Note: the PDK is modified. The flow below ran on ASAP7 with modified .lib files, in which the cells' delays, pin capacitances and power were randomly rescaled. The results are therefore not those of the original ASAP7. The other PDK files (.lef, .gds, wire RC) are unchanged.

File: config.mk
export PLATFORM = asap7
export DESIGN_NAME = dc_useq
export DESIGN_NICKNAME = d
export VERILOG_FILES = /design/src/rtl/dc_useq.sv
export SDC_FILE = /design/constraint.sdc
export NUM_CORES = 1
export LEC_CHECK = 0
export ABC_AREA = 1
export BUFFER_PORTS_ARGS = -buffer_cell BUFx2_ASAP7_75t_R
export CAP_MARGIN = 20
export CORE_ASPECT_RATIO = 1.75
export CORE_MARGIN = 1.2
export CORE_UTILIZATION = 30
export CORNER = TC
export CTS_CLUSTER_DIAMETER = 5
export DETAILED_ROUTE_END_ITERATION = 16
export PLACE_DENSITY_LB_ADDON = 0.08
export SETUP_SLACK_MARGIN = 10.0
export SLEW_MARGIN = 5
export SYNTH_ARGS = -nofsm -noshare
export SYNTH_HDL_FRONTEND = slang
export SYNTH_SLANG_ARGS = --single-unit
export TC_NLDM_LIB_FILES = /design/modified/asap7sc7p5t_AO_RVT_TT_nldm_211120.lib /design/modified/asap7sc7p5t_INVBUF_RVT_TT_nldm_220122.lib /design/modified/asap7sc7p5t_OA_RVT_TT_nldm_211120.lib /design/modified/asap7sc7p5t_SIMPLE_RVT_TT_nldm_211120.lib /design/modified/asap7sc7p5t_SEQ_RVT_TT_nldm_220123.lib
File: constraint.sdc
# times in ps, capacitances in fF
create_clock -name pin_clk -period 265 [get_ports pin_clk]
set_input_delay 53 -clock pin_clk [delete_from_list [all_inputs] [get_ports pin_clk]]
set_output_delay 53 -clock pin_clk [all_outputs]
set_load 1 [all_outputs]
File: src/rtl/dc_useq.sv
// dc_useq: banked microsequencer with next-address selection and one-hot bank select.
// Optional call/return stack and sticky error flag enabled by defining DC_USEQ_STACK_EN.
module dc_useq #(
    parameter int AW = 9,
    parameter int MW = 16,
    parameter int NB = 3,
    parameter int SD = 4
) (
    input  logic          pin_clk,
    input  logic          pin_rst,
    input  logic          pin_mce_p,
    input  logic          pin_mce_n,
    input  logic          pin_bra,
    input  logic [AW-1:0] rom_ma,
    input  logic [MW-1:0] rom_mc,
    output logic [AW-1:0] rom_a,
    output logic [NB-1:0] rom_bank,
    output logic [MW-1:0] pin_m,
    output logic          pin_cs,
    output logic          pin_rni,
    output logic          pin_err
);

    localparam logic [4:0] OP_JMP  = 5'd0;
    localparam logic [4:0] OP_CJMP = 5'd1;

    if (AW < 8 || AW > 12 || MW < 16 || NB < 1 || NB > 8 || SD < 1 || SD > 16) begin : g_param_check
        $error("dc_useq: parameter out of legal range");
    end

    logic [MW-1:0] mi_q;
    logic [AW-1:0] nar_q;
    logic [AW-1:0] rom_a_q;
    logic [NB-1:0] bank_q;
    logic [AW-1:0] na_d;
    logic [NB-1:0] bank_d;
    logic [4:0]    op;
    logic [4:0]    bsel;

    assign op   = mi_q[15:11];
    assign bsel = mi_q[10:6];

`ifdef DC_USEQ_STACK_EN
    localparam logic [4:0] OP_CALL = 5'd2;
    localparam logic [4:0] OP_RET  = 5'd3;
    localparam int SPW   = $clog2(SD + 1);
    localparam int IW    = (SD > 1) ? $clog2(SD) : 1;
    localparam int DEPTH = 1 << IW;

    logic [SPW-1:0] sp_q;
    logic [SPW-1:0] sp_d;
    logic           err_q;
    logic           err_d;
    logic           push;
    logic [IW-1:0]  wr_idx;
    logic [IW-1:0]  top_idx;
    logic [AW-1:0]  stk_addr_q [DEPTH];
    logic [NB-1:0]  stk_bank_q [DEPTH];

    assign wr_idx  = IW'(sp_q);
    assign top_idx = IW'(sp_q - SPW'(1));
`endif

    always_comb begin
        na_d   = nar_q;
        bank_d = bank_q;
`ifdef DC_USEQ_STACK_EN
        sp_d   = sp_q;
        err_d  = err_q;
        push   = 1'b0;
`endif
        case (op)
            OP_JMP: begin
                na_d   = AW'(mi_q[5:0]);
                bank_d = (int'(bsel) < NB) ? (NB'(1) << bsel) : '0;
            end
            OP_CJMP: begin
                // Taken branch keeps the current 256-word page of the ROM next address.
                if (!pin_bra) begin
                    na_d = (nar_q & ~AW'(8'hFF)) | AW'(mi_q[7:0]);
                end
            end
`ifdef DC_USEQ_STACK_EN
            OP_CALL: begin
                na_d = AW'(mi_q[7:0]);
                if (sp_q == SPW'(SD)) begin
                    err_d = 1'b1;
                end else begin
                    push = 1'b1;
                    sp_d = sp_q + SPW'(1);
                end
            end
            OP_RET: begin
                if (sp_q == '0) begin
                    err_d  = 1'b1;
                    na_d   = '0;
                    bank_d = NB'(1);
                end else begin
                    na_d   = stk_addr_q[top_idx];
                    bank_d = stk_bank_q[top_idx];
                    sp_d   = sp_q - SPW'(1);
                end
            end
`endif
            default: ;
        endcase
    end

    always_ff @(posedge pin_clk or posedge pin_rst) begin
        if (pin_rst) begin
            mi_q    <= '0;
            nar_q   <= '0;
            rom_a_q <= '0;
            bank_q  <= NB'(1);
        end else begin
            if (pin_mce_n) begin
                mi_q  <= rom_mc;
                nar_q <= rom_ma;
            end
            if (pin_mce_p) begin
                rom_a_q <= na_d;
                bank_q  <= bank_d;
            end
        end
    end

`ifdef DC_USEQ_STACK_EN
    always_ff @(posedge pin_clk or posedge pin_rst) begin
        if (pin_rst) begin
            sp_q  <= '0;
            err_q <= 1'b0;
        end else if (pin_mce_p) begin
            sp_q  <= sp_d;
            err_q <= err_d;
        end
    end

    // Stack contents need no reset; the pointer alone defines validity.
    always_ff @(posedge pin_clk) begin
        if (pin_mce_p && push) begin
            stk_addr_q[wr_idx] <= nar_q;
            stk_bank_q[wr_idx] <= bank_q;
        end
    end

    assign pin_err = err_q;
`else
    assign pin_err = 1'b0;
`endif

    assign rom_a    = rom_a_q;
    assign rom_bank = bank_q;
    assign pin_m    = mi_q;
    assign pin_cs   = |bank_q;
    assign pin_rni  = (rom_a_q == '0) && pin_cs;

endmodule
File: asap7_excerpts/config.mk
# Excerpt of asap7/config.mk
# The design's config.mk overrides what is set with ?=.
export DONT_USE_CELLS          = *x1p*_ASAP7* *xp*_ASAP7*
export DONT_USE_CELLS          += SDF* ICG*
export IO_PLACER_H             ?= M4
export IO_PLACER_V             ?= M5
export MIN_ROUTING_LAYER       ?= M2
export MIN_CLK_ROUTING_LAYER   ?= M4
export MAX_ROUTING_LAYER       ?= M7
File: asap7_excerpts/tech.lef
# Excerpt of asap7/lef/asap7_tech_1x_201209.lef
LAYER M2
  TYPE ROUTING ;
  DIRECTION HORIZONTAL ;
  WIDTH 0.018 ;
  PITCH 0.045 0.036 ;
END M2
LAYER M3
  TYPE ROUTING ;
  DIRECTION VERTICAL ;
  PITCH 0.036 ;
  WIDTH 0.018 ;
END M3
LAYER M4
  TYPE ROUTING ;
  DIRECTION HORIZONTAL ;
  PITCH 0.048 ;
  WIDTH 0.024 ;
END M4
LAYER M5
  TYPE ROUTING ;
  DIRECTION VERTICAL ;
  PITCH 0.048 ;
  WIDTH 0.024 ;
END M5
LAYER M6
  TYPE ROUTING ;
  DIRECTION HORIZONTAL ;
  PITCH 0.064 ;
  WIDTH 0.032 ;
END M6
LAYER M7
  TYPE ROUTING ;
  DIRECTION VERTICAL ;
  PITCH 0.064 ;
  WIDTH 0.032 ;
  TYPE ROUTING ;
  DIRECTION VERTICAL ;
END M7
# Excerpt of asap7/lef/asap7sc7p5t_28_R_1x_220121a.lef
SITE asap7sc7p5t
  CLASS CORE ;
  SIZE 0.054 BY 0.270 ;
END asap7sc7p5t
File: asap7_excerpts/setRC.tcl
# Excerpt of asap7/setRC.tcl
# kohm/um and fF/um, for estimates until the routed wires are extracted.
set_layer_rc -layer M2 -resistance 4.62311E-02 -capacitance 1.84542E-01
set_layer_rc -layer M3 -resistance 3.63251E-02 -capacitance 1.53955E-01
set_layer_rc -layer M4 -resistance 2.03083E-02 -capacitance 1.89434E-01
set_layer_rc -layer M5 -resistance 1.93005E-02 -capacitance 1.71593E-01
set_layer_rc -layer M6 -resistance 1.18619E-02 -capacitance 1.76146E-01
set_layer_rc -layer M7 -resistance 1.25311E-02 -capacitance 1.47030E-01
set_wire_rc -signal -resistance 3.23151E-02 -capacitance 1.73323E-01
set_wire_rc -clock -resistance 5.13971E-02 -capacitance 1.44549E-01
File: asap7_excerpts/modified/cells.lib
/* modified .lib (not the original values) */
/* Excerpt of the modified library that the flow read. Cells: for some kinds of gate, the type with
   the most total area after synthesis (run 1). It also covers part of the worst setup path after
   layout (run 1). Delay tables are given for some arcs of that path, cut to the rows and columns
   near its slews and loads. Further tables are examples, with their first few index points only.
   All files have the units and conditions of the first. Everything else is left out. */
/* /design/modified/asap7sc7p5t_AO_RVT_TT_nldm_211120.lib (modified) */
library (asap7sc7p5t_AO_RVT_TT_nldm_211120) {
  delay_model : table_lookup;
  capacitive_load_unit (1,ff);
  leakage_power_unit : "1pW";
  time_unit : "1ps";
  voltage_unit : "1V";
  input_threshold_pct_fall : 50;
  input_threshold_pct_rise : 50;
  nom_voltage : 0.7;
  output_threshold_pct_fall : 50;
  output_threshold_pct_rise : 50;
  slew_lower_threshold_pct_fall : 10;
  slew_lower_threshold_pct_rise : 10;
  slew_upper_threshold_pct_fall : 90;
  slew_upper_threshold_pct_rise : 90;
  lu_table_template (delay_template_7x7_x1) {
    variable_1 : input_net_transition;
    variable_2 : total_output_net_capacitance;
  }
  cell (AO21x1_ASAP7_75t_R) {
    area : 0.08748;
    leakage_power () {
      value : 78.8665;
    }
    pin (Y) {
      direction : output;
      function : "(A1 * A2) + (B)";
      timing () {
        related_pin : "A1";
        timing_sense : positive_unate;
        timing_type : combinational;
        cell_rise (delay_template_7x7_x1) {
          index_1 ("5, 10");
          index_2 ("0.72, 1.44, 2.88");
          values ( \
            "15.1456, 18.1183, 23.5201", \
            "16.152, 19.1233, 24.52" \
          );
        }
      }
    }
    pin (A1) {
      direction : input;
      capacitance : 0.806236;
    }
    pin (A2) {
      direction : input;
      capacitance : 0.826529;
    }
    pin (B) {
      direction : input;
      capacitance : 0.827569;
    }
  }
}
/* /design/modified/asap7sc7p5t_INVBUF_RVT_TT_nldm_220122.lib (modified) */
library (asap7sc7p5t_INVBUF_RVT_TT_nldm_211120) {
  lu_table_template (delay_template_7x7_x1) {
    variable_1 : input_net_transition;
    variable_2 : total_output_net_capacitance;
  }
  cell (BUFx2_ASAP7_75t_R) {
    area : 0.0729;
    pin (Y) {
      direction : output;
      function : "A";
      timing () {
        related_pin : "A";
        timing_sense : positive_unate;
        timing_type : combinational;
        cell_fall (delay_template_7x7_x1) {
          index_1 ("5, 10");
          index_2 ("1.44, 2.88, 5.76");
          values ( \
            "12.9283, 15.0624, 18.7463", \
            "14.108, 16.2573, 19.9417" \
          );
        }
      }
    }
    pin (A) {
      direction : input;
      capacitance : 0.715934;
    }
  }
  cell (BUFx3_ASAP7_75t_R) {
    area : 0.08748;
    leakage_power () {
      value : 227.146;
    }
    pin (Y) {
      direction : output;
      function : "A";
    }
    pin (A) {
      direction : input;
      capacitance : 0.843651;
    }
  }
  cell (INVx1_ASAP7_75t_R) {
    area : 0.04374;
    leakage_power () {
      value : 50.6472;
    }
    pin (Y) {
      direction : output;
      function : "!A";
      timing () {
        related_pin : "A";
        timing_sense : negative_unate;
        timing_type : combinational;
        cell_fall (delay_template_7x7_x1) {
          index_1 ("10, 20");
          index_2 ("1.44, 2.88");
          values ( \
            "6.29895, 9.19882", \
            "8.29207, 11.4091" \
          );
        }
      }
    }
    pin (A) {
      direction : input;
      capacitance : 0.743914;
    }
  }
}
/* /design/modified/asap7sc7p5t_OA_RVT_TT_nldm_211120.lib (modified) */
library (asap7sc7p5t_OA_RVT_TT_nldm_211120) {
  lu_table_template (delay_template_7x7_x1) {
    variable_1 : input_net_transition;
    variable_2 : total_output_net_capacitance;
  }
  power_lut_template (power_template_7x7_x1) {
    variable_1 : input_transition_time;
    variable_2 : total_output_net_capacitance;
  }
  cell (OAI21x1_ASAP7_75t_R) {
    area : 0.11664;
    leakage_power () {
      value : 113.469;
    }
    pin (Y) {
      direction : output;
      function : "(!A1 * !A2) + (!B)";
      timing () {
        related_pin : "A1";
        timing_sense : negative_unate;
        timing_type : combinational;
        cell_rise (delay_template_7x7_x1) {
          index_1 ("5, 10, 20");
          index_2 ("0.72, 1.44");
          values ( \
            "8.67854, 11.0724", \
            "9.95282, 12.3707", \
            "12.596, 15.1393" \
          );
        }
      }
      internal_power () {
        related_pin : "B";
        when : "(!A1 * A2)";
        rise_power (power_template_7x7_x1) {
          index_1 ("5, 10");
          index_2 ("0.72, 1.44, 2.88");
          values ( \
            "0.411419, 0.415838, 0.422939", \
            "0.399436, 0.407438, 0.410347" \
          );
        }
      }
    }
    pin (A1) {
      direction : input;
      capacitance : 1.10128;
    }
    pin (A2) {
      direction : input;
      capacitance : 0.942972;
    }
    pin (B) {
      direction : input;
      capacitance : 1.23818;
    }
  }
}
/* /design/modified/asap7sc7p5t_SIMPLE_RVT_TT_nldm_211120.lib (modified) */
library (asap7sc7p5t_SIMPLE_RVT_TT_nldm_211120) {
  lu_table_template (delay_template_7x7_x1) {
    variable_1 : input_net_transition;
    variable_2 : total_output_net_capacitance;
  }
  power_lut_template (power_template_7x7_x1) {
    variable_1 : input_transition_time;
    variable_2 : total_output_net_capacitance;
  }
  cell (AND2x2_ASAP7_75t_R) {
    area : 0.08748;
    leakage_power () {
      value : 152.782;
    }
    pin (Y) {
      direction : output;
      function : "(A * B)";
    }
    pin (A) {
      direction : input;
      capacitance : 0.526825;
    }
    pin (B) {
      direction : input;
      capacitance : 0.573691;
    }
  }
  cell (AND4x1_ASAP7_75t_R) {
    area : 0.10206;
    pin (Y) {
      direction : output;
      function : "(A * B * C * D)";
      timing () {
        related_pin : "A";
        timing_sense : positive_unate;
        timing_type : combinational;
        cell_fall (delay_template_7x7_x1) {
          index_1 ("10, 20, 40");
          index_2 ("0.72, 1.44");
          values ( \
            "10.4826, 12.2492", \
            "12.7026, 14.4701", \
            "15.7786, 17.6622" \
          );
        }
      }
    }
    pin (A) {
      direction : input;
      capacitance : 0.648136;
    }
    pin (B) {
      direction : input;
      capacitance : 0.602248;
    }
    pin (C) {
      direction : input;
      capacitance : 0.598741;
    }
    pin (D) {
      direction : input;
      capacitance : 0.618879;
    }
  }
  cell (NAND2x1_ASAP7_75t_R) {
    area : 0.08748;
    leakage_power () {
      value : 62.9525;
    }
    pin (Y) {
      direction : output;
      function : "(!A) + (!B)";
      timing () {
        related_pin : "A";
        timing_sense : negative_unate;
        timing_type : combinational;
        cell_rise (delay_template_7x7_x1) {
          index_1 ("5, 10");
          index_2 ("0.72, 1.44, 2.88");
          values ( \
            "7.57528, 9.73915, 13.9596", \
            "8.82752, 11.0624, 15.2688" \
          );
        }
      }
    }
    pin (A) {
      direction : input;
      capacitance : 0.950576;
    }
    pin (B) {
      direction : input;
      capacitance : 0.950718;
    }
  }
  cell (NOR2x1_ASAP7_75t_R) {
    area : 0.08748;
    leakage_power () {
      value : 72.2153;
    }
    pin (Y) {
      direction : output;
      function : "(!A * !B)";
      timing () {
        related_pin : "A";
        timing_sense : negative_unate;
        timing_type : combinational;
        cell_rise (delay_template_7x7_x1) {
          index_1 ("5, 10");
          index_2 ("0.72, 1.44");
          values ( \
            "8.73638, 11.3774", \
            "10.1517, 12.8136" \
          );
        }
      }
      internal_power () {
        related_pin : "B";
        rise_power (power_template_7x7_x1) {
          index_1 ("5, 10, 20");
          index_2 ("0.72, 1.44");
          values ( \
            "0.216677, 0.220923", \
            "0.209807, 0.216342", \
            "0.205091, 0.208572" \
          );
        }
      }
    }
    pin (A) {
      direction : input;
      capacitance : 1.16158;
    }
    pin (B) {
      direction : input;
      capacitance : 1.17993;
    }
  }
  cell (OR3x1_ASAP7_75t_R) {
    area : 0.08748;
    leakage_power () {
      value : 53.3447;
    }
    pin (Y) {
      direction : output;
      function : "(A) + (B) + (C)";
      timing () {
        related_pin : "C";
        timing_sense : positive_unate;
        timing_type : combinational;
        cell_fall (delay_template_7x7_x1) {
          index_1 ("5, 10");
          index_2 ("1.44, 2.88");
          values ( \
            "26.49, 31.4809", \
            "27.4435, 32.4416" \
          );
        }
      }
    }
    pin (A) {
      direction : input;
      capacitance : 0.839943;
    }
    pin (B) {
      direction : input;
      capacitance : 0.785348;
    }
    pin (C) {
      direction : input;
      capacitance : 0.785754;
    }
  }
  cell (TIEHIx1_ASAP7_75t_R) {
    area : 0.04374;
    leakage_power () {
      value : 0.762845;
    }
    pin (H) {
      direction : output;
      function : "1";
    }
  }
}
/* /design/modified/asap7sc7p5t_SEQ_RVT_TT_nldm_220123.lib (modified) */
library (asap7sc7p5t_SEQ_RVT_TT_nldm_220123) {
  lu_table_template (delay_template_7x7) {
    variable_1 : input_net_transition;
    variable_2 : total_output_net_capacitance;
  }
  power_lut_template (passive_power_template_7x1) {
    variable_1 : input_transition_time;
  }
  cell (DFFASRHQNx1_ASAP7_75t_R) {
    area : 0.37908;
    leakage_power () {
      value : 291.441;
    }
    pin (QN) {
      direction : output;
      function : "IQN";
      timing () {
        related_pin : "CLK";
        timing_sense : non_unate;
        timing_type : rising_edge;
        cell_rise (delay_template_7x7) {
          index_1 ("5, 10, 20");
          index_2 ("1.44, 2.88, 5.76");
          values ( \
            "30.4952, 35.1009, 42.7187", \
            "31.4256, 36.0344, 43.6527", \
            "33.2469, 37.8507, 45.4664" \
          );
        }
      }
    }
    pin (CLK) {
      direction : input;
      capacitance : 0.569366;
      internal_power () {
        when : "(!D * !RESETN * !SETN * !QN)";
        rise_power (passive_power_template_7x1) {
          index_1 ("5, 10, 20");
          values ( \
            "0.256333, 0.253544, 0.248859" \
          );
        }
      }
    }
    pin (D) {
      direction : input;
      capacitance : 0.690865;
    }
    pin (RESETN) {
      direction : input;
      capacitance : 0.909942;
    }
    pin (SETN) {
      direction : input;
      capacitance : 1.32772;
    }
    ff (IQN,IQNN) {
      clear : "!SETN";
      clocked_on : "CLK";
      next_state : "!D";
      preset : "!RESETN";
    }
  }
}
(results with the modified .lib)
== Word level (Yosys, flattened, before mapping) ==
Index checks and enable logic that the tools add are counted.

* Register bits after elaboration: 37
* Input port bits: 30
* Output and inout port bits: 31
* Logic and storage cells: 16

* Magnitude comparators: 1
* Equality and inequality tests: 1
* Shifts and indexed selects: 1
* Muxes and demuxes: 3
* Bitwise gates (word level): 1
* Reduce and logical (&&, ||, !) cells: 5

{| class="wikitable"
|+ Operators with widths
! operator !! count
|-
| 9-bit case mux with 2 select lines || 1
|-
| 9-bit logical NOT || 1
|-
| 9-bit two-way mux || 1
|-
| 9-bit by 8-bit OR with 9-bit output || 1
|-
| 5-bit by 1-bit equality test with 1-bit output, second input constant || 1
|-
| 5-bit logical NOT || 1
|-
| 5-bit by 2-bit less-than comparator with 1-bit output, second input constant || 1
|-
| 1-bit by 5-bit << shifter with 3-bit output, first input constant || 1
|-
| 3-bit two-way mux || 1
|-
| 3-bit OR reduction || 1
|-
| 2-bit AND reduction || 1
|-
| 1-bit logical AND || 1
|}

== Depth between registers and ports, before layout ==
Gate-level depths: netlist (run 1).

* Depth in word-level cells: 3
* Gate-level depth with buffers: 7
* Mapped depth without buffers: 6

== Worst setup path before layout (run 1) ==
No wires, ideal clock.

* Path kind: in2reg
* Start point: input port pin_bra
* End point: register rom_a_q[1] (netlist: rom_a[1])
* Library setup time: 9.9 ps
* Arrival time: 128.0 ps
* Required time: 255.1 ps
* Slack: 127.1 ps
* Stages on the path: 7
* Buffers on the path: 1
* Path through: BUFx3 INVx2 NAND2x1 AND2x2 OAI21x1 OAI21x1 INVx1

* Word-level cells in the longest chain between the ends: 2

{| class="wikitable"
|+ RTL lines
! what !! RTL line !! source
|-
| start: declaration || 13 || <nowiki>input logic pin_bra,</nowiki>
|-
| 9-bit two-way mux || 79 || <nowiki>if (!pin_bra) begin</nowiki>
|-
| 9-bit case mux with 2 select lines || 72 || <nowiki>case (op)</nowiki>
|-
| end signal: assignment || 121 || <nowiki>rom_a_q <= na_d;</nowiki>
|-
| end: declaration || 33 || <nowiki>logic [AW-1:0] rom_a_q;</nowiki>
|}

No other way between the ends.
A chain may end at the register's enable or synchronous reset.

== Worst setup path after layout (run 1) ==
* Start point: register bank_q[1] (netlist: rom_bank[1])
* End point: output port pin_rni

* Word-level cells in the longest chain between the ends: 2

{| class="wikitable"
|+ RTL lines
! what !! RTL line !! source
|-
| start: declaration || 34 || <nowiki>logic [NB-1:0] bank_q;</nowiki>
|-
| start signal: assignment || 122 || <nowiki>bank_q <= bank_d;</nowiki>
|-
| 3-bit OR reduction || 154 || <nowiki>assign pin_cs = |bank_q;</nowiki>
|-
| 1-bit logical AND || 155 || <nowiki>assign pin_rni = (rom_a_q == '0) && pin_cs;</nowiki>
|-
| end: declaration || 20 || <nowiki>output logic pin_rni,</nowiki>
|}

No other way between the ends.

== Use of the excerpt's cells after synthesis (run 1) ==
{| class="wikitable"
|+ Instances and area
! library cell !! count !! area (µm²)
|-
| DFFASRHQNx1 || 37 || 14.026
|-
| OAI21x1 || 27 || 3.149
|-
| NOR2x1 || 28 || 2.449
|-
| AO21x1 || 26 || 2.274
|-
| NAND2x1 || 25 || 2.187
|-
| INVx1 || 40 || 1.750
|-
| AND2x2 || 9 || 0.787
|-
| BUFx3 || 4 || 0.350
|-
| BUFx2 || 4 || 0.292
|-
| AND4x1 || 2 || 0.204
|-
| OR3x1 || 1 || 0.087
|-
| TIEHIx1 || 1 || 0.044
|-
| types not in the excerpt (11) || 23 || 2.814
|-
| all cells || 227 || 30.414
|}

== Slew, load and delay along the final worst setup path (run 1) ==
Loads are pin plus wire capacitance. Wire resistance can move a delay away from a plain table lookup.

* Path kind: reg2out
* Launch clock arrival: 40.8 ps

{| class="wikitable"
|+ Arc by arc
! library cell !! pins !! edge in and out !! input wire delay (ps) !! input slew (ps) !! fanout !! load capacitance (fF) !! cell delay (ps) !! arrival at the output (ps)
|-
| DFFASRHQNx1 || CLK -> QN || rise -> rise || 0.0 || 19.1 || 2 || 2.07 || 35.0 || 75.8
|-
| INVx1 || A -> Y || rise -> fall || 0.1 || 17.6 || 2 || 1.69 || 8.3 || 84.2
|-
| OR3x1 || C -> Y || fall -> fall || 0.1 || 9.8 || 2 || 1.89 || 28.8 || 113.1
|-
| AND4x1 || A -> Y || fall -> fall || 0.4 || 17.2 || 1 || 0.75 || 12.1 || 125.6
|-
| BUFx2 || A -> Y || fall -> fall || 0.0 || 5.7 || 1 || 1.17 || 12.7 || 138.3
|}

* Arrival time: 138.4 ps
* Required time: 212.0 ps
* Slack: 73.6 ps

(results with the modified .lib)
==> results of run 1 <==
==> final cells by class <==
class                      count  area (µm²)  share of cell area (%)
sequential                    37        14.0                    35.6
multi-input combinational    136        13.6                    34.5
timing repair buffer          62        4.68                    11.9
tap                           96        2.80                    7.10
inverter                      43        1.92                    4.88
tie                           38        1.66                    4.22
clock buffer                   7       0.656                    1.66
clock inverter                 1      0.0875                   0.222
==> cells by family after synthesis <==
| group | synth area share [%] |
|---|---|
| and+or+nand+nor | 25.1 |
| AOI/OAI and AO/OA | 19.6 |
| buffers and inverters | 8.92 |
| DFF | 46.1 |
| other | 0.288 |
==> critical path, cell delays in order, from the launching register on <==
cell	delay [ps]
DFFASRHQNx1	35
INVx1	8
OR3x1	29
AND4x1	12
BUFx2	13
==> per-stage QoR <==
step / instances / power [µW] / worst slack (ps) / area, µm² / hold WS (ps)
3_5_place_dp: 412 / 319 / 96.0 / 38.7 / 33.1
5_1_grt: 420 / 449 / 67.1 / 39.4 / 30.1
2_1_floorplan: 263 / 274 / 114 / 32.0 / 31.9
6_report: 420 / 428 / 73.6 / 39.4 / 31.5
3_3_place_gp: 412 / 318 / 98.3 / 38.7 / 32.9
4_1_cts: 420 / 436 / 70.6 / 39.4 / 30.6
==> cell usage in the layout, fill, tap and decap left out <==
cell	n
TIEHIx1	37
NOR2x1	28
OA21x2	3
AND4x1	2
NAND3x2	1
BUFx3	1
BUFx6f	2
AO21x1	26
AND2x2	9
BUFx2	61
NAND2x1	25
OR3x1	1
INVx1	40
INVx2	3
OAI21x1	27
INVx4	1
BUFx4	5
AND5x1	3
AND2x4	3
AOI21x1	2
DFFASRHQNx1	37
TIELOx1	1
AND3x1	1
AND3x2	1
NAND3x1	4
==> cell usage after synthesis (all sizes together) <==
| cell type | n | area, µm² |
|---|---|---|
| AND5 | 3 | 0.350 |
| NAND3 | 5 | 0.933 |
| OAI21 | 27 | 3.15 |
| AND4 | 2 | 0.204 |
| DFFASRHQN | 37 | 14.0 |
| AND3 | 2 | 0.190 |
| BUF | 9 | 0.787 |
| NOR2 | 28 | 2.45 |
| TIEHI | 1 | 0.0437 |
| INV | 43 | 1.92 |
| AND2 | 12 | 1.22 |
| OR3 | 1 | 0.0875 |
| AOI21 | 2 | 0.233 |
| TIELO | 1 | 0.0437 |
| NAND2 | 25 | 2.19 |
| AO21 | 26 | 2.27 |
| OA21 | 3 | 0.306 |
==> layer usage <==
metal / global-route usage (%) / share of wire, % / routed length, µm / vias to the layer above
M1: - / - / - / 859
M2: 9.33 / 37 / 218 / 1062
M3: 9.84 / 49 / 287 / 69
M4: 2.21 / 6.5 / 38 / 33
M5: 2.81 / 7.0 / 41 / 0
M6: 0 / 0 / 0 / 0
M7: 0 / 0 / 0 / -
==> power groups by stage <==
stage	Clock (µW)	Sequential, µW	Combinational, µW
after floorplan	0	175	99.3
after global placement	0	178	140
after detailed placement	0	178	141
after CTS	120	175	141
after global routing	125	177	147
final	116	174	138
==> registers in the layout, indices dropped and copies added, names as in the netlist <==
register and cells:
rom_bank 3, pin_m 16, nar_q 9, rom_a 9
==> path summary, 6_finish.rpt <==
check	to	startpoint	slack, ps
min in group asynchronous	rom_a[7]	pin_rst	42
min reg2reg	rom_bank[2]	rom_bank[2]	32
max	pin_rni	rom_bank[1]	74
max in group asynchronous	nar_q[2]	pin_rst	165
min	pin_m[9]	rom_mc[9]	32
max reg2reg	rom_a[4]	pin_m[12]	131
==> impl_metrics.env, run 1 <==
export IMPL_status="complete, no violations"
export IMPL_peakVddDrop_mv=2.99
export IMPL_overflow=0
export IMPL_drive_gt1_share_pct=27.8
export IMPL_die_x_um=10.0
export IMPL_die_area_um2=157
export IMPL_fp_coreArea_um2=98.0
export IMPL_p_sw_share_pct=36.8
export IMPL_clk_latency_ps=40
export IMPL_wire_per_inst_um=1.39
export IMPL_fin_util_pct=40.2
export IMPL_clockBufferDepth=2
export IMPL_crit_type="flip-flop to output pin"
export IMPL_area_growth_pct=29.6
export IMPL_clkTransAtPathRegs_ps=19
export IMPL_gp_congestion=0.503
export IMPL_io_pins=61
export IMPL_p_sw_uw=158
export IMPL_avgSynthCellArea_um2=0.134
export IMPL_hold_class="input port to flip-flop"
export IMPL_n_antenna_cell=0
export IMPL_relSlewSlack_pct=65.9
export IMPL_grt_pass1_vias=2068
export IMPL_synth_seq_cells=37
export IMPL_route_detailed_vias_per_inst=4.82
export IMPL_postSynthCellCount=227
export IMPL_reg2reg_depth=6
export IMPL_maxSlewViolCount=0
export IMPL_drtIter0Drc=40
export IMPL_fin_setup_tns_ps=0
export IMPL_final_nets=353
export IMPL_post_route_period_util_pct=72.2
export IMPL_yosysWarnings=1
export IMPL_p_int_uw=271
export IMPL_portBuffers=59
export IMPL_max_clock_freq_mhz=5220
export IMPL_h_tree_depth=2
export IMPL_grt_pass1_wl_um=975
export IMPL_drc_errors=0
export IMPL_cts_repair_resized=0
export IMPL_fill_cells=550
export IMPL_cts_setup_buffers=0
export IMPL_power_density_nw_per_um2=10900
export IMPL_yosysUniqueCellTypes=23
export IMPL_crit_fanout=2
export IMPL_arrival_ps=138
export IMPL_routed_wl_um=585
export IMPL_ant_nets=0
export IMPL_cts_sinks=37
export IMPL_share_comb_of_total_power_pct=32.2
export IMPL_fin_worst_skew_ps=2.78
export IMPL_cap_violations=0
export IMPL_grt_max_degree=23
export IMPL_rsz0062_at_grt="false"
export IMPL_hold_buffers=0
export IMPL_hold_violations=0
export IMPL_fp_dieH_um=15.7
export IMPL_globalRouteTotalUtil_pct=4.93
export IMPL_pwr_share_seq_pct=40.7
export IMPL_p_clk_share_pct=27.1
export IMPL_vias=2023
export IMPL_dp_hpwl_um=508
export IMPL_leakage_uw=0.0218
export IMPL_ys_seq_area_share_pct=46.1
export IMPL_fin_crit_ps=191
export IMPL_start_kind="flip-flop"
export IMPL_end_kind="output pin"
export IMPL_cts_buffers=5
export IMPL_root_buffer="BUFx4"
export IMPL_worstPathRequired_ps=212
export IMPL_hold_depth=2
export IMPL_worstMarginPinSlew_ps=109
export IMPL_finalSetupViolations=0
export IMPL_placementRows=48
export IMPL_initial_core_util_pct=31.0
export IMPL_cts_tree="done"
export IMPL_dr_pass1_iters=4
export IMPL_syn_cell_area_um2=30.4
No activity file was read; power rests on OpenSTA's default activity.
==> inputs of run 2 (changes only) <==
--- a/config.mk
+++ b/config.mk
@@ -5,7 +5,7 @@
 export SDC_FILE = /design/constraint.sdc
 export NUM_CORES = 1
 export LEC_CHECK = 0
-export ABC_AREA = 1
+export ABC_AREA = 0
 export BUFFER_PORTS_ARGS = -buffer_cell BUFx2_ASAP7_75t_R
 export CAP_MARGIN = 20
 export CORE_ASPECT_RATIO = 1.75
==> constraint.sdc (replaced) <==
# times in ps, capacitances in fF
create_clock -name pin_clk -period 150 [get_ports pin_clk]
set_input_delay 30 -clock pin_clk [delete_from_list [all_inputs] [get_ports pin_clk]]
set_output_delay 30 -clock pin_clk [all_outputs]
set_load 1 [all_outputs]
(results with the modified .lib)
==> run 2 against run 1 <==
Against the previous run: the flow now finishes with violations (setup timing); count of clock-buffer cells in the layout stayed put; utilization grew 2.9 points; register-to-register slack got worse by 140 ps; via count is 1.7% lower; worst hold slack worse by 22 ps; sequential share of layout area grew 1.1 points; setup slack worse by 100 ps; cell area decreased by 3.1%; critical path type unchanged.
==> impl_metrics.env, run 2 <==
export IMPL_final_cells=396
export IMPL_violations="setup timing"
export IMPL_hold_violations=0
export IMPL_dp_slack_ps=-14.1
export IMPL_worstHoldEndpoint="pin_m[10]"
export IMPL_end_kind="output pin"
export IMPL_route_detailed_vias_per_inst=5.02
export IMPL_arrival_ps=150
export IMPL_min_delay_start="rom_mc[10]"
export IMPL_p_sw_uw=246
export IMPL_crit_start="rom_bank[0]"
export IMPL_final_cell_mix="BUFx2 (56), DFFASRHQNx1 (37), TIEHIx1 (37), OA21x2 (33), INVx1 (29)"
export IMPL_cts_tree="done"
export IMPL_leakage_uw=0.0248
export IMPL_r2r_end="rom_a[7]"
export IMPL_fill_cells=524
export IMPL_cap_violations=0
export IMPL_crit_fanout=2
export IMPL_synthTopCellsByCount="DFFASRHQNx1 (37), OA21x2 (33), INVx1 (30), NAND2x1 (27), AO21x1 (15)"
export IMPL_clkTransAtPathRegs_ps=19
export IMPL_drtIter0Drc=47
export IMPL_use_m4_pct=2.70
export IMPL_fin_ws_ps=-30.5
export IMPL_power_density_nw_per_um2=19800
export IMPL_crit_type="flip-flop to output pin"
export IMPL_max_clock_freq_mhz=5540
export IMPL_clk_latency_ps=41
export IMPL_final_nets=333
export IMPL_start_kind="flip-flop"
export IMPL_yosysUniqueCellTypes=23
export IMPL_cts_sinks=37
export IMPL_yosysTopAreaCell="DFFASRHQNx1"
export IMPL_grt_pass1_vias=1963
export IMPL_numPlacedInstances=378
export IMPL_syn_cell_area_um2=27.1
export IMPL_p_int_uw=512
export IMPL_layout_commonest_cell="BUFx2"
export IMPL_synth_area_leaders="DFFASRHQNx1 (52%), OA21x2 (12%), NAND2x1 (8.7%)"
export IMPL_p_clk_share_pct=29.3
export IMPL_p_sw_share_pct=32.5
export IMPL_ant_nets=0
export IMPL_vias=1988
export IMPL_hold_depth=2
export IMPL_worstPathRequired_ps=120
export IMPL_largest_reg_flops=16
export IMPL_rr_startpoint="pin_m[15]"
export IMPL_wire_per_inst_um=1.52
export IMPL_relSlewSlack_pct=82.1
export IMPL_placementRows=46
export IMPL_rsz0062_at_grt="true"
export IMPL_drc_errors=0
export IMPL_synthArstFlopShare_pct=100
export IMPL_initial_core_util_pct=30.6
export IMPL_area_growth_pct=41.0
export IMPL_io_pins=61
export IMPL_ys_seq_area_share_pct=51.7
export IMPL_peakVddDrop_mv=5.68
export IMPL_h_tree_depth=2
export IMPL_die_area_um2=144
export IMPL_reg2reg_slack_ps=-8
export IMPL_cts_buffers=5
export IMPL_synth_top_area_share_pct=51.7
export IMPL_drive_gt1_share_pct=45.1
export IMPL_maxSlewViolCount=0
export IMPL_grt_max_degree=51
export IMPL_die_x_um=9.59
export IMPL_grt_util_m3_pct=11.4
export IMPL_share_comb_of_total_power_pct=29.2
export IMPL_fp_coreArea_um2=88.5
export IMPL_synth_seq_cells=37
export IMPL_postSynthCellCount=190
export IMPL_globalRouteTotalUtil_pct=5.32
export IMPL_status="finished, violations left"
export IMPL_dp_hpwl_um=456
export IMPL_reg2reg_depth=4
export IMPL_grt_busiest_layer="M3"
export IMPL_hold_buffers=0
export IMPL_routed_wl_um=601
export IMPL_finalSetupViolations=10
export IMPL_gp_congestion=0.497
export IMPL_clockBufferDepth=2
export IMPL_avgSynthCellArea_um2=0.143
export IMPL_n_antenna_cell=0
export IMPL_yosysWarnings=1
export IMPL_worstMarginPinSlew_ps=57.2
export IMPL_grt_pass1_wl_um=940
export IMPL_hold_class="input port to flip-flop"
export IMPL_post_synth_top_count_cell="DFFASRHQNx1"
export IMPL_fp_dieH_um=15.0
export IMPL_post_route_period_util_pct=120
export IMPL_fin_worst_skew_ps=3.36
export IMPL_fin_crit_ps=180
export IMPL_use_m2_pct=9.35
export IMPL_dr_pass1_iters=3
export IMPL_overflow=0
export IMPL_pwr_share_seq_pct=41.4
export IMPL_root_buffer="BUFx4"
export IMPL_synth_ff_type="DFFASRHQNx1"
export IMPL_portBuffers=59
run 2: changes by cell type after synthesis, moves of 6 or more:
cell	previous run	this run
OA21x2	3	33
OAI21x1	27	0
NOR2x1	28	3
AO21x1	26	15
INVx1	40	30
AND2x2	9	0
AOI22x1	0	6
OR3x1	1	7
run 2: cell type report:
type | instances | area [µm²] | share of cell area, %
sequential | 37 | 14.0 | 36.7
multi-input combinational | 107 | 10.9 | 28.5
timing repair buffer | 79 | 6.40 | 16.7
tap | 92 | 2.68 | 7.02
inverter | 35 | 1.74 | 4.54
tie | 38 | 1.66 | 4.35
clock buffer | 7 | 0.758 | 1.98
clock inverter | 1 | 0.0729 | 0.191
run 2: critical path, stage by stage (launching register included):
cell         delay, ps
DFFASRHQNx1         34
INVx1                9
OR3x1               17
AND4x1              19
AND4x1              19
BUFx3               12
run 2: logic make-up after synthesis:
logic type | synth area share, %
buf+inv | 9.04
flops | 51.7
compound gates | 23.3
other cells | 0.323
simple gates | 15.5
run 2: worst max path at each step:
| stage | endpoint | slack [ps] | cells after the start |
|---|---|---|---|
| 2_1_floorplan | rom_a[8] | -6 | 4 |
| 3_3_place_gp | rom_a[8] | -12 | 4 |
| 3_5_place_dp | rom_a[8] | -14 | 4 |
| 4_1_cts | pin_rni | -34 | 5 |
| 5_1_grt | pin_rni | -39 | 5 |
| 6_report | pin_rni | -30 | 5 |
run 2: timing repair:
item	in CTS	in global routing
setup endpoints to repair	16	18
pin swaps	8	3
setup buffers	5	4
gates cloned	1	0
resized for setup	9	5
run 2: layer usage:
metal  wire (µm)  vias to the layer above
M4            52                       36
M5            33                        0
M6             0                        0
M1             -                      813
M7             0                        -
M3           311                       82
M2           203                     1057
run 2: metrics by stage:
| stage | hold slack [ps] | util, % | total power (µW) | setup TNS (ps) | instance area, µm² |
|---|---|---|---|---|---|
| finish | 9.37 | 43.2 | 758 | -72.9 | 38.2 |
| global route | 6.96 | 43.2 | 788 | -124 | 38.2 |
| CTS | 8.87 | 42.6 | 760 | -74.6 | 37.7 |
| detailed placement | 37.9 | 40.7 | 520 | -95.0 | 36.1 |
| global placement | 37.6 | 40.7 | 519 | -78.0 | 36.1 |
| floorplan | 36.0 | - | 447 | -27.4 | 28.7 |
run 2: power by group through the flow:
stage / Clock [µW] / Combinational, µW / Sequential (µW)
floorplan: 0 / 131 / 317
finish: 222 / 222 / 314
CTS: 228 / 217 / 315
detailed placement: 0 / 198 / 322
global route: 238 / 233 / 317
global placement: 0 / 197 / 322
==> inputs of run 3 (changes only) <==
--- a/config.mk
+++ b/config.mk
@@ -5,9 +5,8 @@
 export SDC_FILE = /design/constraint.sdc
 export NUM_CORES = 1
 export LEC_CHECK = 0
-export ABC_AREA = 0
+export ABC_AREA = 1
 export BUFFER_PORTS_ARGS = -buffer_cell BUFx2_ASAP7_75t_R
-export CAP_MARGIN = 20
 export CORE_ASPECT_RATIO = 1.75
 export CORE_MARGIN = 1.2
 export CORE_UTILIZATION = 30
(results with the modified .lib)
==> run 3 against run 2 <==
Against the previous run: the run still ends with setup timing unresolved; count of clock-buffer cells in the layout unchanged; clock skew decreased by 1.0 ps; critical path depth decreased by 1; setup slack improved by 15 ps; global-route usage decreased by 0.30 points; sequential power decreased by 3%; register-to-register slack improved by 27 ps; via count increased by 6.0%; combinational power increased by 26%; highest routed layer unchanged.
==> impl_metrics.env, run 3 (synthesis gave the netlist of run 1 again) <==
export IMPL_layout_commonest_cell="BUFx2"
export IMPL_use_m4_pct=2.18
export IMPL_final_cell_mix="BUFx2 (58), INVx1 (38), DFFASRHQNx1 (37), TIEHIx1 (37), NOR2x1 (28)"
export IMPL_cts_tree="done"
export IMPL_wire_per_inst_um=1.41
export IMPL_drive_gt1_share_pct=31.6
export IMPL_route_detailed_vias_per_inst=4.84
export IMPL_p_int_uw=552
export IMPL_end_kind="output pin"
export IMPL_arrival_ps=136
export IMPL_worstMarginPinSlew_ps=62.5
export IMPL_fill_cells=563
export IMPL_relSlewSlack_pct=80.5
export IMPL_io_pins=61
export IMPL_crit_type="flip-flop to output pin"
export IMPL_finalSetupViolations=2
export IMPL_globalRouteTotalUtil_pct=5.02
export IMPL_ant_nets=0
export IMPL_fin_ws_ps=-15.8
export IMPL_vias=2107
export IMPL_use_m2_pct=10.4
export IMPL_violations="setup timing"
export IMPL_hold_class="input port to flip-flop"
export IMPL_multi_input_area_um2=13.6
export IMPL_clockBufferDepth=2
export IMPL_cap_violations=0
export IMPL_placed_area_um2=38.9
export IMPL_share_comb_of_total_power_pct=32.9
export IMPL_root_buffer="BUFx4"
export IMPL_placementRows=48
export IMPL_initial_core_util_pct=31.0
export IMPL_fp_dieH_um=15.7
export IMPL_start_kind="flip-flop"
export IMPL_status="finished, violations left"
export IMPL_die_area_um2=157
export IMPL_dr_wl_m3_um=288
export IMPL_fp_coreArea_um2=98.0
export IMPL_clk_latency_ps=41
export IMPL_grt_busiest_layer="M2"
export IMPL_dp_hpwl_um=488
export IMPL_critPathBufInv=2
export IMPL_hold_violations=0
export IMPL_fin_setup_tns_ps=-23.0
export IMPL_power_density_nw_per_um2=20600
export IMPL_dp_slack_ps=20.1
export IMPL_grt_util_m3_pct=9.43
export IMPL_gp_congestion=0.513
export IMPL_h_tree_depth=2
export IMPL_drtIter0Drc=42
export IMPL_final_nets=368
export IMPL_p_clk_share_pct=31.2
export IMPL_post_route_period_util_pct=111
export IMPL_overflow=0
export IMPL_drc_errors=0
export IMPL_rsz0062_at_grt="true"
export IMPL_clkTransAtPathRegs_ps=19
export IMPL_grt_pass1_vias=2077
export IMPL_grt_max_degree=39
export IMPL_final_cell_area_um2=41.1
export IMPL_fin_crit_ps=166
export IMPL_maxSlewViolCount=0
export IMPL_p_sw_share_pct=34.8
export IMPL_portBuffers=59
export IMPL_hold_slack_ps=8.06
export IMPL_leakage_uw=0.0244
export IMPL_grt_pass1_wl_um=989
export IMPL_ff_latch_area_um2=14.0
export IMPL_cts_sinks=37
export IMPL_routed_wl_um=613
export IMPL_critPathMaxStageDelay_ps=34
export IMPL_hold_buffers=0
export IMPL_area_growth_pct=35.1
export IMPL_die_x_um=10.0
export IMPL_cts_buffers=5
export IMPL_power_uw=848
export IMPL_n_antenna_cell=0
export IMPL_fin_worst_skew_ps=2.35
export IMPL_cp_cell_sequence="INVx1 > OR3x1 > AND4x1 > BUFx3"
export IMPL_largest_reg_flops=16
export IMPL_peakVddDrop_mv=5.12
export IMPL_pwr_share_seq_pct=35.8
export IMPL_dr_pass1_iters=4
export IMPL_cp_top_family="simple AND/OR/NAND/NOR gates"
export IMPL_max_clock_freq_mhz=6030
export IMPL_crit_path_top_delay_cell="DFFASRHQNx1"
export IMPL_dr_wl_m4_um=47
export IMPL_worstPathRequired_ps=120
export IMPL_drt_m2_wl_um=232
export IMPL_p_sw_uw=295
export IMPL_crit_fanout=2
-- run 3: cell count changes in the layout (fill, tap and decap cells not counted), sizes merged, moves of 5 or more --
| cell | change |
|---|---|
| OA21 | -30 |
| OAI21 | +27 |
| NOR2 | +25 |
| AND2 | +12 |
| AO21 | +10 |
| INV | +8 |
| AOI22 | -6 |
| OR3 | -6 |
| NAND3 | +5 |
-- run 3: routing by layer --
| metal | up-vias | part of all wire [%] |
|---|---|---|
| M7 | - | 0 |
| M6 | 0 | 0 |
| M5 | 0 | 7.3 |
| M4 | 32 | 7.7 |
| M3 | 89 | 47 |
| M2 | 1098 | 38 |
| M1 | 888 | - |
-- run 3: per-stage QoR --
step                instances  utilization (%)
finish                    435             41.9
global route              435             41.9
CTS                       427             41.2
detailed placement        414             39.7
global placement          414             39.7
floorplan                 263                -
-- run 3: final timing paths --
path,from,endpoint,slack [ps],cells after the start
min,rom_ma[3],nar_q[3],8,2
min reg2reg,rom_bank[1],rom_bank[1],42,2
max reg2reg,pin_m[13],rom_bank[2],19,5
max in group asynchronous,pin_rst,rom_bank[0],114,3
min in group asynchronous,pin_rst,rom_a[7],12,3
max,rom_bank[1],pin_rni,-16,4
-- run 3: final cells by class --
| cell class | instances | share of cell area (%) |
|---|---|---|
| flip-flops and latches | 37 | 34.1 |
| multi-input cells | 136 | 33.1 |
| repair buffers | 77 | 14.8 |
| well taps | 96 | 6.81 |
| inverters | 43 | 4.75 |
| tie cells | 38 | 4.04 |
| clock buffers | 7 | 2.23 |
| clock inverters | 1 | 0.213 |
-- run 3: worst reg2reg max path: cells and delay by family (launching register included) --
kind | cells | stage delay (ps)
simple gates | 4 | 73
flops | 1 | 41
compound gates | 1 | 7
-- run 3: repair_timing --
item                                    CTS  global route
setup buffers                             5             8
gates cloned                              0             0
endpoints found under the setup margin    4             9
pin swaps                                 2             2
gates resized for setup                   1             2
-- run 3: power groups by stage --
stage               logic, µW  registers [µW]  clock network [µW]
floorplan                 175             309                   0
global placement          252             314                   0
detailed placement        252             314                   0
CTS                       272             306                 270
global route              296             307                 279
finish                    279             304                 265
